$ cat src/rtl/seq_gen_param.sv
// seq_gen_param: keypad-controlled rotating pattern generator with LED view and step-count buzzer.
module seq_gen_param #(
  parameter int              SEQ_W     = 16,
  parameter int              LED_W     = 8,
  parameter logic [SEQ_W-1:0] INIT_SEQ = SEQ_W'(16'h00B8),
  parameter int              TICK_DIV  = 100_000_000,
  parameter int              MAX_STEPS = 8
) (
  input  logic             clk,
  input  logic             rst_n,
  input  logic             key_valid,
  input  logic [4:0]       key_code,
  output logic [LED_W-1:0] led,
  output logic             buzzer,
  output logic             busy,
  output logic             dir
);
  localparam int DW = $clog2(TICK_DIV);
  localparam int SW = (MAX_STEPS > 0) ? $clog2(MAX_STEPS + 1) : 1;

  typedef enum logic [1:0] {IDLE, RUN, PAUSE, DONE} state_t;

  state_t           state_q, state_d;
  logic [SEQ_W-1:0] seq_q, seq_d, rot;
  logic [DW-1:0]    div_q, div_d;
  logic [SW-1:0]    step_q, step_d, step_inc;
  logic             dir_q, dir_d, busy_q, busy_d, buzzer_q, buzzer_d;
  logic             k_reload, k_run, k_pause, k_dir, tick, shift;

  assign k_reload = key_valid && key_code == 5'd0;
  assign k_run    = key_valid && key_code == 5'd15;
  assign k_pause  = key_valid && key_code == 5'd14;
  assign k_dir    = key_valid && key_code == 5'd13;
  assign tick     = state_q == RUN && div_q == DW'(TICK_DIV - 1);
  // A coincident PAUSE or RELOAD suppresses the tick's shift.
  assign shift    = tick && !k_reload && !k_pause;
  assign rot      = dir_q ? {seq_q[0], seq_q[SEQ_W-1:1]} : {seq_q[SEQ_W-2:0], seq_q[SEQ_W-1]};
  assign step_inc = step_q + 1'b1;

  assign seq_d  = k_reload ? INIT_SEQ : shift ? rot : seq_q;
  assign div_d  = (k_reload || state_q == IDLE) ? '0 :
                  (state_q == RUN && !k_pause) ? (tick ? '0 : div_q + 1'b1) : div_q;
  assign step_d = k_reload ? '0 : (shift && MAX_STEPS != 0) ? step_inc : step_q;
  assign dir_d  = dir_q ^ k_dir;

  always_ff @(posedge clk or negedge rst_n) begin
    if (!rst_n) begin
      state_q  <= IDLE;
      seq_q    <= INIT_SEQ;
      div_q    <= '0;
      step_q   <= '0;
      dir_q    <= 1'b0;
      busy_q   <= 1'b0;
      buzzer_q <= 1'b0;
    end else begin
      state_q  <= state_d;
      seq_q    <= seq_d;
      div_q    <= div_d;
      step_q   <= step_d;
      dir_q    <= dir_d;
      busy_q   <= busy_d;
      buzzer_q <= buzzer_d;
    end
  end

  always_comb begin
    state_d = state_q;
    if (k_reload) state_d = IDLE;
    else if ((state_q == IDLE || state_q == PAUSE) && k_run) state_d = RUN;
    else if (state_q == RUN && k_pause) state_d = PAUSE;
    else if (tick && MAX_STEPS != 0 && step_inc == SW'(MAX_STEPS)) state_d = DONE;
  end

  // Flags are registered from the next state so they switch on the same edge as the FSM.
  always_comb begin
    busy_d   = state_d == RUN;
    buzzer_d = state_d == DONE;
  end

  assign led    = seq_q[SEQ_W-1 -: LED_W];
  assign buzzer = buzzer_q;
  assign busy   = busy_q;
  assign dir    = dir_q;
endmodule

$ cat config.mk
export PLATFORM = asap7
export DESIGN_NAME = seq_gen_param
export DESIGN_NICKNAME = d
export VERILOG_FILES = /design/src/rtl/seq_gen_param.sv
export SDC_FILE = /design/constraint.sdc
export NUM_CORES = 1
export LEC_CHECK = 0
export BUFFER_PORTS_ARGS = -buffer_cell BUFx2_ASAP7_75t_R
export CORE_MARGIN = 1
export CORE_UTILIZATION = 30
export CORNER = BC
export DETAILED_ROUTE_END_ITERATION = 8
export PLACE_DENSITY_LB_ADDON = 0.08
export SYNTH_ARGS = -nofsm -noshare
export SYNTH_HDL_FRONTEND = slang
export SYNTH_SLANG_ARGS = --single-unit
$ cat constraint.sdc
# times in ps, capacitances in fF
create_clock -name clk -period 660 [get_ports clk]
set_input_delay 132 -clock clk [delete_from_list [all_inputs] [get_ports clk]]
set_output_delay 132 -clock clk [all_outputs]
set_load 2 [all_outputs]
# == Word-level counts from Yosys, hierarchy flattened ==
# Index checks and enable logic that the tools add are counted.
# word_totals
register_bits,52
in_bits,8
out_inout_bits,11
elab_cells,50
# op_classes
addsub,2
n_eq_ne,9
mux,12
bitwise_logic,1
reduce_logical,19
# op_table
op,n
$mux 27,3
$mux 16,3
$add 27x1->27 const B,1
$eq 27x27->1 const B,1
$eq 5x4->1 const B,3
$logic_and 1x1->1,11
$mux 2,4
$mux 4,2
$logic_not 5->1,1
$add 4x1->4 const B,1
$eq 2x1->1 const B,2
$eq 2x2->1 const B,2
$eq 4x4->1 const B,1
$reduce_bool 2->1,2
$logic_not 1->1,2
$logic_not 2->1,1
$logic_or 1x1->1,2
$xor 1x1->1,1

# == Depth between registers and ports, before layout ==
# Gate-level depths: netlist of run 1.
# depth
ltp_word,8
mapped_depth,10

# == Worst setup path after synthesis of run 1 ==
# No wires, ideal clock.
# synth_path
kind,input port to flip-flop
startpoint,input key_code[1]
endpoint,register div_q[9]
setup_time_ps,14.6
arrival_ps,319.3
required_time_ps,645.4
slack_ps,326.2
cell_stages,9
n_path_buf,3
path_cell_list,BUFx6f -> OR4x1 -> OR3x1 -> BUFx3 -> OA21x2 -> BUFx6f -> OR4x2 -> XOR2x2 -> AND2x4
# synth_between
elab_chain_len,5
# synth_rtl
element,line,rtl
"start, declared",12,"input logic [4:0] key_code,"
$eq 5x4->1,32,assign k_pause = key_valid && key_code == 5'd14;
$logic_and 1x1->1,32,
$logic_not 1->1,42,(state_q == RUN && !k_pause) ? (tick ? '0 : div_q + 1'b1) : div_q;
$logic_and 1x1->1,42,
$reduce_bool 2->1 (no line),-,
"end signal, assigned",58,div_q <= div_d;
"end, declared",25,"logic [DW-1:0] div_q, div_d;"
# Parallel ways exist; a longest one is shown, timed or not.
# A chain may end at the register's enable or synchronous reset.

# == Worst setup path after layout of run 1 ==
# layout_path
startpoint,"register dir_q, in the netlist dir"
endpoint,output dir
# layout_lines
element,line,rtl
"start, declared",27,"logic dir_q, dir_d, busy_q, busy_d, buzzer_q, buzzer_d;"
"start signal, assigned",60,dir_q <= dir_d;
"end, declared",16,output logic dir
# No word-level cell between the ends.

==> impl_metrics.yaml, run 1 <==
run_status:
  status: "completed"
logic_synthesis:
  synth_seq_cells: 52
  yosysUniqueCellTypes: 40
  synth_cells: 304
  synth-seq-area-share_pct: 44.1
  syn_area_per_cell_um2: 0.147
  syn_area_um2: 44.7
  synth_top_area_share_pct: 44.1
  synth_area_leaders: "DFFASRHQNx1, AND2x2, OAI22x1, XOR2x2, OR3x1"
  yosys.area.top_type: "DFFASRHQNx1"
  ys_warn_count: 1
critical_path:
  critPathMaxFanout: 20
  crit_path_start_kind: "flop"
  crit_type: "flop to output pin"
  critPathArrivalTime_ps: 234
  slowest_stage: "DFFASRHQNx1"
  crit_required_ps: 528
  worstSetupEndpointType: "output pin"
  critPathMaxStageDelay_ps: 89
  critPathBufInv: 2
  path_cells: "INVx1 > BUFx2"
  crit_family: "buffers and inverters"
layout:
  fillerInstances: 708
  diodes: 0
  final_cells: 444
  register_area_um2: 19.7
  final_net_count: 364
  multi_input_area_um2: 21.4
  area.growth.synth_to_final_pct: 10.5
  final_cell_mix: "DFFASRHQNx1, TIEHIx1, INVx1"
  drive_gt1_share_pct: 27.8
sta:
  setup_viol: 0
  finalCriticalPeriod_ps: 366
  skew_ps: 3.45
  hold_viol_final: 0
  rsz0062_at_grt: "false"
  worst_slew_pin_slew_ps: 184
  setup_slack_ps: 294
  max_freq_mhz: 2730
  post-route-period-util_pct: 55.5
  relSlewSlack_pct: 42.4
  slew_viol_final: 0
  setup_tns_ps: 0
clock_network:
  cts_sinks: 52
  numCtsBuffers: 5
  clkTransAtPathRegs_ps: 21
  cts_root_buf: "BUFx4"
  holdBufCountCts: 0
  cts_max_path_buffers: 2
  ctsResizeCount: 0
  cts_setup_buffers: 0
  clk_latency_ps: 45
  cts_tree: "built"
  cts_max_level: 2
floorplanning:
  start_util_pct: 31.0
  rows: 44
  ios: 19
  fp.coreArea_um2: 144
  die-area_um2: 202
  die_w_um: 14.2
  die_h_um: 14.2
power_and_ir_drop:
  p_sw_w: 0.000126
  p_seq_share_pct: 42.6
  powerDensity_mw_per_mm2: 6500
  p_leak_nw: 22.2
  swShare_pct: 39.2
  p_int_w: 0.000196
  comb_power_share_pct: 36.2
  peakVddDrop_v: 0.00164
  fin_total_pwr_w: 0.000322
  pwr-share-clk_pct: 21.3
run:
  drv_cap: 0
hold_path:
  hp-class: "flop to flop"
global_routing:
  grt_max_degree: 53
  grt_pass1_vias: 2482
  grt_pass1_wl_um: 1300
  grt.total_usage_pct: 5.21
  grt.overflow.total: 0
drt:
  post-route-drc-count: 0
  wl_m4_um: 40
  vias: 2857
  wl_m2_um: 391
  post_drt_wl_per_cell_um: 1.83
  drt_iter0_drc: 64
  drtAntennaViolNets: 0
  vias_per_cell: 6.43
  firstDrtPassIters: 3
  routed_wl_um: 814
  wl_m3_um: 367
placed_design:
  place_ws_ps: 290
  gp_congestion: 0.507
  dpl.hpwl_um: 546
  io_buffers: 18
  dpl.cell_count: 437
## metal layers
| metal | up-vias | part of all wire, % | track usage (%) |
|---|---|---|---|
| M1 | 1093 | - | - |
| M2 | 1671 | 48 | 13.9 |
| M3 | 81 | 45 | 8.73 |
| M4 | 12 | 4.9 | 1.74 |
| M5 | 0 | 1.7 | 1.38 |
| M6 | 0 | 0 | 0 |
| M7 | - | 0 | 0 |
## path summary, 6_finish.rpt
path | from | endpoint | slack, ps | cells past startpoint
max reg2reg | div_q[0] | seq_q[6] | 377 | 5
max | dir | dir | 294 | 2
max in group asynchronous | rst_n | seq_q[3] | 467 | 1
min in group asynchronous | rst_n | seq_q[11] | 123 | 1
min | seq_q[0] | seq_q[0] | 41 | 1
min reg2reg | seq_q[0] | seq_q[0] | 41 | 1
## state kept, by name, summed over array words and instances (netlist names)
name	count
busy	1
buzzer	1
dir	1
div_q	27
seq_q	16
state_q	2
step_q	4
## layout make-up
type	count	area share (%)
Tie cell	52	4.60
Sequential cell	52	39.9
Inverter	30	2.68
Tap cell	88	5.19
Clock buffer	7	1.65
Multi-Input combinational cell	197	43.4
Timing Repair Buffer	18	2.65
## Yosys cell counts, drive strengths merged
cell	instances
OA211	1
OR2	8
AND3	15
AO21	14
OR3	22
OA22	4
XOR2	11
AO32	1
AOI221	1
OR5	6
AOI22	4
TIEHI	1
BUF	24
NOR3	1
AND2	29
AND5	2
AND4	7
DFFASRHQN	52
AOI211	2
AO31	1
OR4	13
OAI21	6
INV	30
NAND2	12
XNOR2	5
AOI21	2
OA21	7
NOR2	9
NAND3	1
OAI22	13
## power by group through the flow
stage                     clock network, W  logic, W  registers (W)
after detailed placement                 0  0.000117       0.000140
after global routing             0.0000736  0.000123       0.000139
after CTS                        0.0000707  0.000118       0.000137
final                            0.0000684  0.000116       0.000137
after floorplan                          0  0.000120       0.000128
after global placement                   0  0.000117       0.000140
## metrics by stage
| stage | instance area, um^2 | hold slack [ps] | util, % |
|---|---|---|---|
| after floorplan | 47.0 | 38.3 | - |
| after global placement | 48.6 | 40.6 | 33.7 |
| after detailed placement | 48.6 | 40.3 | 33.7 |
| after CTS | 49.4 | 40.8 | 34.3 |
| after global routing | 49.4 | 43.1 | 34.3 |
| final | 49.4 | 40.7 | 34.3 |
## kinds of logic after synthesis
family | count (synthesis) | share of synthesized area, %
XOR/XNOR | 16 | 5.77
other | 1 | 0.0978
flip-flops | 52 | 44.1
AND/OR/NAND/NOR | 125 | 26.6
buffers and inverters | 54 | 7.95
AO/OA/AOI/OAI | 56 | 15.5
Power figures use the tool's default switching activity.
==> run 2: changes to the inputs <==
Clock period 660 ps to 375 ps, I/O delays scaled along.
==> impl_metrics.yaml, run 2 (synthesized netlist as in run 1, its figures left out) <==
clock_network:
  cts_sinks: 52
  cts_max_path_buffers: 2
  cts_tree: "built"
  ctsResizeCount: 0
  clk_latency_ps: 45
  cts_setup_buffers: 0
  numCtsBuffers: 5
  clkTransAtPathRegs_ps: 22
  cts_max_level: 2
  cts_root_buf: "BUFx4"
  holdBufCountCts: 0
floorplanning:
  start_util_pct: 31.0
  ios: 19
  die_h_um: 14.2
  die_w_um: 14.2
  fp.coreArea_um2: 144
  rows: 44
  die-area_um2: 202
drt:
  topRoutingLayerUsed: "M5"
  routed_wl_um: 814
  vias_per_cell: 6.35
  drt_iter0_drc: 81
  vias: 2830
  wl_m4_um: 46
  drtAntennaViolNets: 0
  post-route-drc-count: 0
  wl_m3_um: 356
  post_drt_wl_per_cell_um: 1.83
  wl_m2_um: 396
  firstDrtPassIters: 2
layout:
  largest_reg_flops: 27
  diodes: 0
  largest-register: "div_q"
  final_cell_mix: "DFFASRHQNx1, TIEHIx1, INVx1"
  final_cells: 446
  area.growth.synth_to_final_pct: 10.9
  reg.largest.list: "div_q: 27 flops, seq_q: 16 flops, step_q: 4 flops"
  final_net_count: 366
  drive_gt1_share_pct: 28.2
  final_util_pct: 34.4
power_and_ir_drop:
  peakVddDrop_v: 0.00266
  pwr-share-clk_pct: 21.2
  p_seq_share_pct: 40.3
  powerDensity_mw_per_mm2: 11400
  p_leak_nw: 22.3
  comb_power_share_pct: 38.5
  p_int_w: 0.000345
  p_sw_w: 0.000223
  swShare_pct: 39.2
hold_path:
  min_to: "seq_q[0]"
  hold_path_depth: 1
  hp-class: "flop to flop"
  hold_path.startpoint: "seq_q[0]"
sta:
  max_freq_mhz: 3530
  post-route-period-util_pct: 75.4
  finalCriticalPeriod_ps: 283
  hold_viol_final: 0
  worst_slew_pin_slew_ps: 127
  setup_tns_ps: 0
  rsz0062_at_grt: "false"
  skew_ps: 3.88
  slew_viol_final: 0
  relSlewSlack_pct: 60.3
  setup_viol: 0
critical_path:
  worst-r2r-cell-count: 5
  crit_required_ps: 415
  slowest_stage: "DFFASRHQNx1"
  worstSetupEndpointType: "flop"
  crit_family: "simple AND/OR/NAND/NOR gates"
  reg2reg_to: "seq_q[4]"
  crit_path_start_kind: "flop"
  ff2ff_setup_slack_ps: 92
  critPathBufInv: 0
  path_cells: "OR5x1 > NOR2x1 > AND4x1 > NAND2x1 > OA22x2"
  worstReg2RegStart: "div_q[0]"
  critPathMaxFanout: 16
  critPathArrivalTime_ps: 323
  crit_type: "flop to flop"
  critPathMaxStageDelay_ps: 62
global_routing:
  grt_pass1_wl_um: 1320
  grt_max_degree: 29
  grt.total_usage_pct: 5.28
  grt_pass1_vias: 2552
  grt.overflow.total: 0
placed_design:
  dpl.hpwl_um: 560
  gp_congestion: 0.513
  dpl.cell_count: 439
  io_buffers: 18
run_status:
  status: "completed"
run:
  drv_cap: 0
## run 2: cell types whose count changed in the layout (fill, tap and decap cells not counted), sizes merged
| cell | delta |
|---|---|
| BUF | +2 |
## run 2: final cells by class
type,count,area [um^2]
multi-input cells,197,21.4
clock buffers,7,0.816
fillers,730,94.7
well taps,88,2.57
tie cells,52,2.27
repair buffers,20,1.49
flip-flops and latches,52,19.7
inverters,30,1.33
## run 2: worst max path at each step
stage	start	end	slack (ps)	cells past startpoint
floorplan	key_code[1]	div_q[9]	98	9
global placement	key_code[1]	div_q[3]	64	7
detailed placement	key_code[1]	div_q[3]	61	7
CTS	div_q[0]	seq_q[14]	92	5
global route	div_q[0]	seq_q[14]	82	5
finish	div_q[0]	seq_q[4]	92	5
## run 2: per-layer routing
metal,up-vias,global-route usage (%)
M2,1629,14.0
M7,-,0
M4,12,1.86
M1,1098,-
M6,0,0
M3,91,8.82
M5,0,1.38
## run 2: worst reg2reg max path: cells and delay by family (launching register included)
family | cells | stage delay (ps)
simple gates | 4 | 178
compound gates | 1 | 38
flops | 1 | 62
## run 2: through the flow
stage	power, W	hold WS (ps)	instance area (um^2)	setup slack (ps)
final	0.000568	40.3	49.6	92.1
after global routing	0.000595	42.0	49.6	81.9
after CTS	0.000575	40.5	49.6	92.0
after detailed placement	0.000454	40.1	48.8	61.4
after global placement	0.000454	40.5	48.8	64.2
after floorplan	0.000436	38.3	47.0	98.1
## run 2: power by group through the flow
stage / registers [W] / clock network [W] / logic (W)
2_1_floorplan: 0.000225 / 0 / 0.000211
3_3_place_gp: 0.000234 / 0 / 0.000220
3_5_place_dp: 0.000234 / 0 / 0.000220
4_1_cts: 0.000229 / 0.000125 / 0.000221
5_1_grt: 0.000232 / 0.000132 / 0.000231
6_report: 0.000229 / 0.000120 / 0.000218
==> run 3: changes to the inputs <==
Clock period 375 ps to 290 ps, I/O delays scaled along.
==> impl_metrics.yaml, run 3 (synthesized netlist as in run 1, its figures left out) <==
power_and_ir_drop:
  peakVddDrop_v: 0.00308
  powerDensity_mw_per_mm2: 14800
  p_leak_nw: 23.2
critical_path:
  critPathArrivalTime_ps: 290
  worstReg2RegStart: "div_q[3]"
  worst-r2r-cell-count: 6
  crit_path_start: "div_q[3]"
  critPathMaxFanout: 9
  crit_type: "flop to flop"
  crit_path_start_kind: "flop"
  worstSetupEndpointType: "flop"
  crit_required_ps: 321
floorplanning:
  die_h_um: 14.2
  ios: 19
  die_w_um: 14.2
  start_util_pct: 31.0
  rows: 44
  die-area_um2: 202
  fp.coreArea_um2: 144
sta:
  skew_ps: 4.08
  finalCriticalPeriod_ps: 259
  max_freq_mhz: 3870
  rsz0062_at_grt: "false"
  setup_viol: 0
  setup_tns_ps: 0
  worst_slew_pin_slew_ps: 129
  hold_viol_final: 0
  post-route-period-util_pct: 89.1
  relSlewSlack_pct: 59.6
  slew_viol_final: 0
clock_network:
  cts_max_path_buffers: 2
  cts_setup_buffers: 0
  numCtsBuffers: 5
  cts_root_buf: "BUFx4"
  cts_max_level: 2
  cts_sinks: 52
  holdBufCountCts: 0
  ctsResizeCount: 0
  cts_tree: "built"
  clk_latency_ps: 46
  clkTransAtPathRegs_ps: 21
layout:
  final_util_pct: 34.9
  reg.largest.list: "div_q: 27 flops, seq_q: 16 flops, step_q: 4 flops"
  diodes: 0
  area.growth.synth_to_final_pct: 12.5
  final_cell_mix: "DFFASRHQNx1, TIEHIx1, INVx1"
  largest-register: "div_q"
  largest_reg_flops: 27
  final_net_count: 374
  drive_gt1_share_pct: 30.0
run:
  drv_cap: 0
placed_design:
  dpl.hpwl_um: 573
  io_buffers: 18
  gp_congestion: 0.514
drt:
  drt_iter0_drc: 69
  post_drt_wl_per_cell_um: 1.86
  vias: 2927
  drtAntennaViolNets: 0
  routed_wl_um: 847
  firstDrtPassIters: 2
  vias_per_cell: 6.43
  post-route-drc-count: 0
global_routing:
  grt.total_usage_pct: 5.39
  grt_max_degree: 35
  grt_pass1_vias: 2641
  grt_pass1_wl_um: 1360
  grt.overflow.total: 0
hold_path:
  hp-class: "input port to async pin"
run_status:
  status: "completed"
-- run 3: changes by cell type in the layout (fill, tap and decap cells not counted) --
cell / change
BUFx12: -1
BUFx3: +8
BUFx8: +1
BUFx2: +1
-- run 3: critical path, stage by stage, from the launching register on --
cell	delay [ps]
DFFASRHQNx1	52
OR5x1	54
OR4x2	46
OR4x1	35
OR3x1	23
OR3x1	22
AOI22x1	11
-- run 3: path summary, 6_finish.rpt --
kind	slack [ps]	to
min in group clk	35	step_q[1]
max in group asynchronous	196	div_q[18]
max	31	div_q[25]
max reg2reg	31	div_q[25]
min	27	seq_q[11]
min reg2reg	41	seq_q[0]
-- run 3: routing by layer --
metal | vias to the layer above | wire [um] | global-route usage, %
M1 | 1116 | - | -
M6 | 0 | 0 | 0
M3 | 96 | 362 | 9.38
M7 | - | 0 | 0
M5 | 0 | 14 | 1.36
M2 | 1704 | 418 | 14.1
M4 | 11 | 50 | 1.70
-- run 3: cell type report --
type / instances / area, um^2
well taps: 88 / 2.57
multi-input cells: 197 / 21.4
fillers: 722 / 94.0
clock buffers: 8 / 0.831
repair buffers: 28 / 2.19
flip-flops and latches: 52 / 19.7
tie cells: 52 / 2.27
inverters: 30 / 1.33
-- run 3: power by group --
group / switching (W) / internal (W) / leakage [nW]
sequential: 0.0000438 / 0.000247 / 5.60
clock: 0.0000864 / 0.0000659 / 0.620
combinational: 0.000164 / 0.000135 / 17.0
-- run 3: stage by stage --
stage | instances | setup slack (ps) | power (W) | cell area [um^2] | hold WS [ps]
floorplan | 355 | 30.1 | 0.000563 | 47.0 | 32.2
global placement | 447 | 20.4 | 0.000598 | 49.5 | 40.7
detailed placement | 447 | 20.7 | 0.000597 | 49.5 | 40.2
CTS | 455 | 32.6 | 0.000750 | 50.3 | 29.6
global route | 455 | 25.7 | 0.000776 | 50.3 | 28.8
finish | 455 | 31.5 | 0.000743 | 50.3 | 26.8
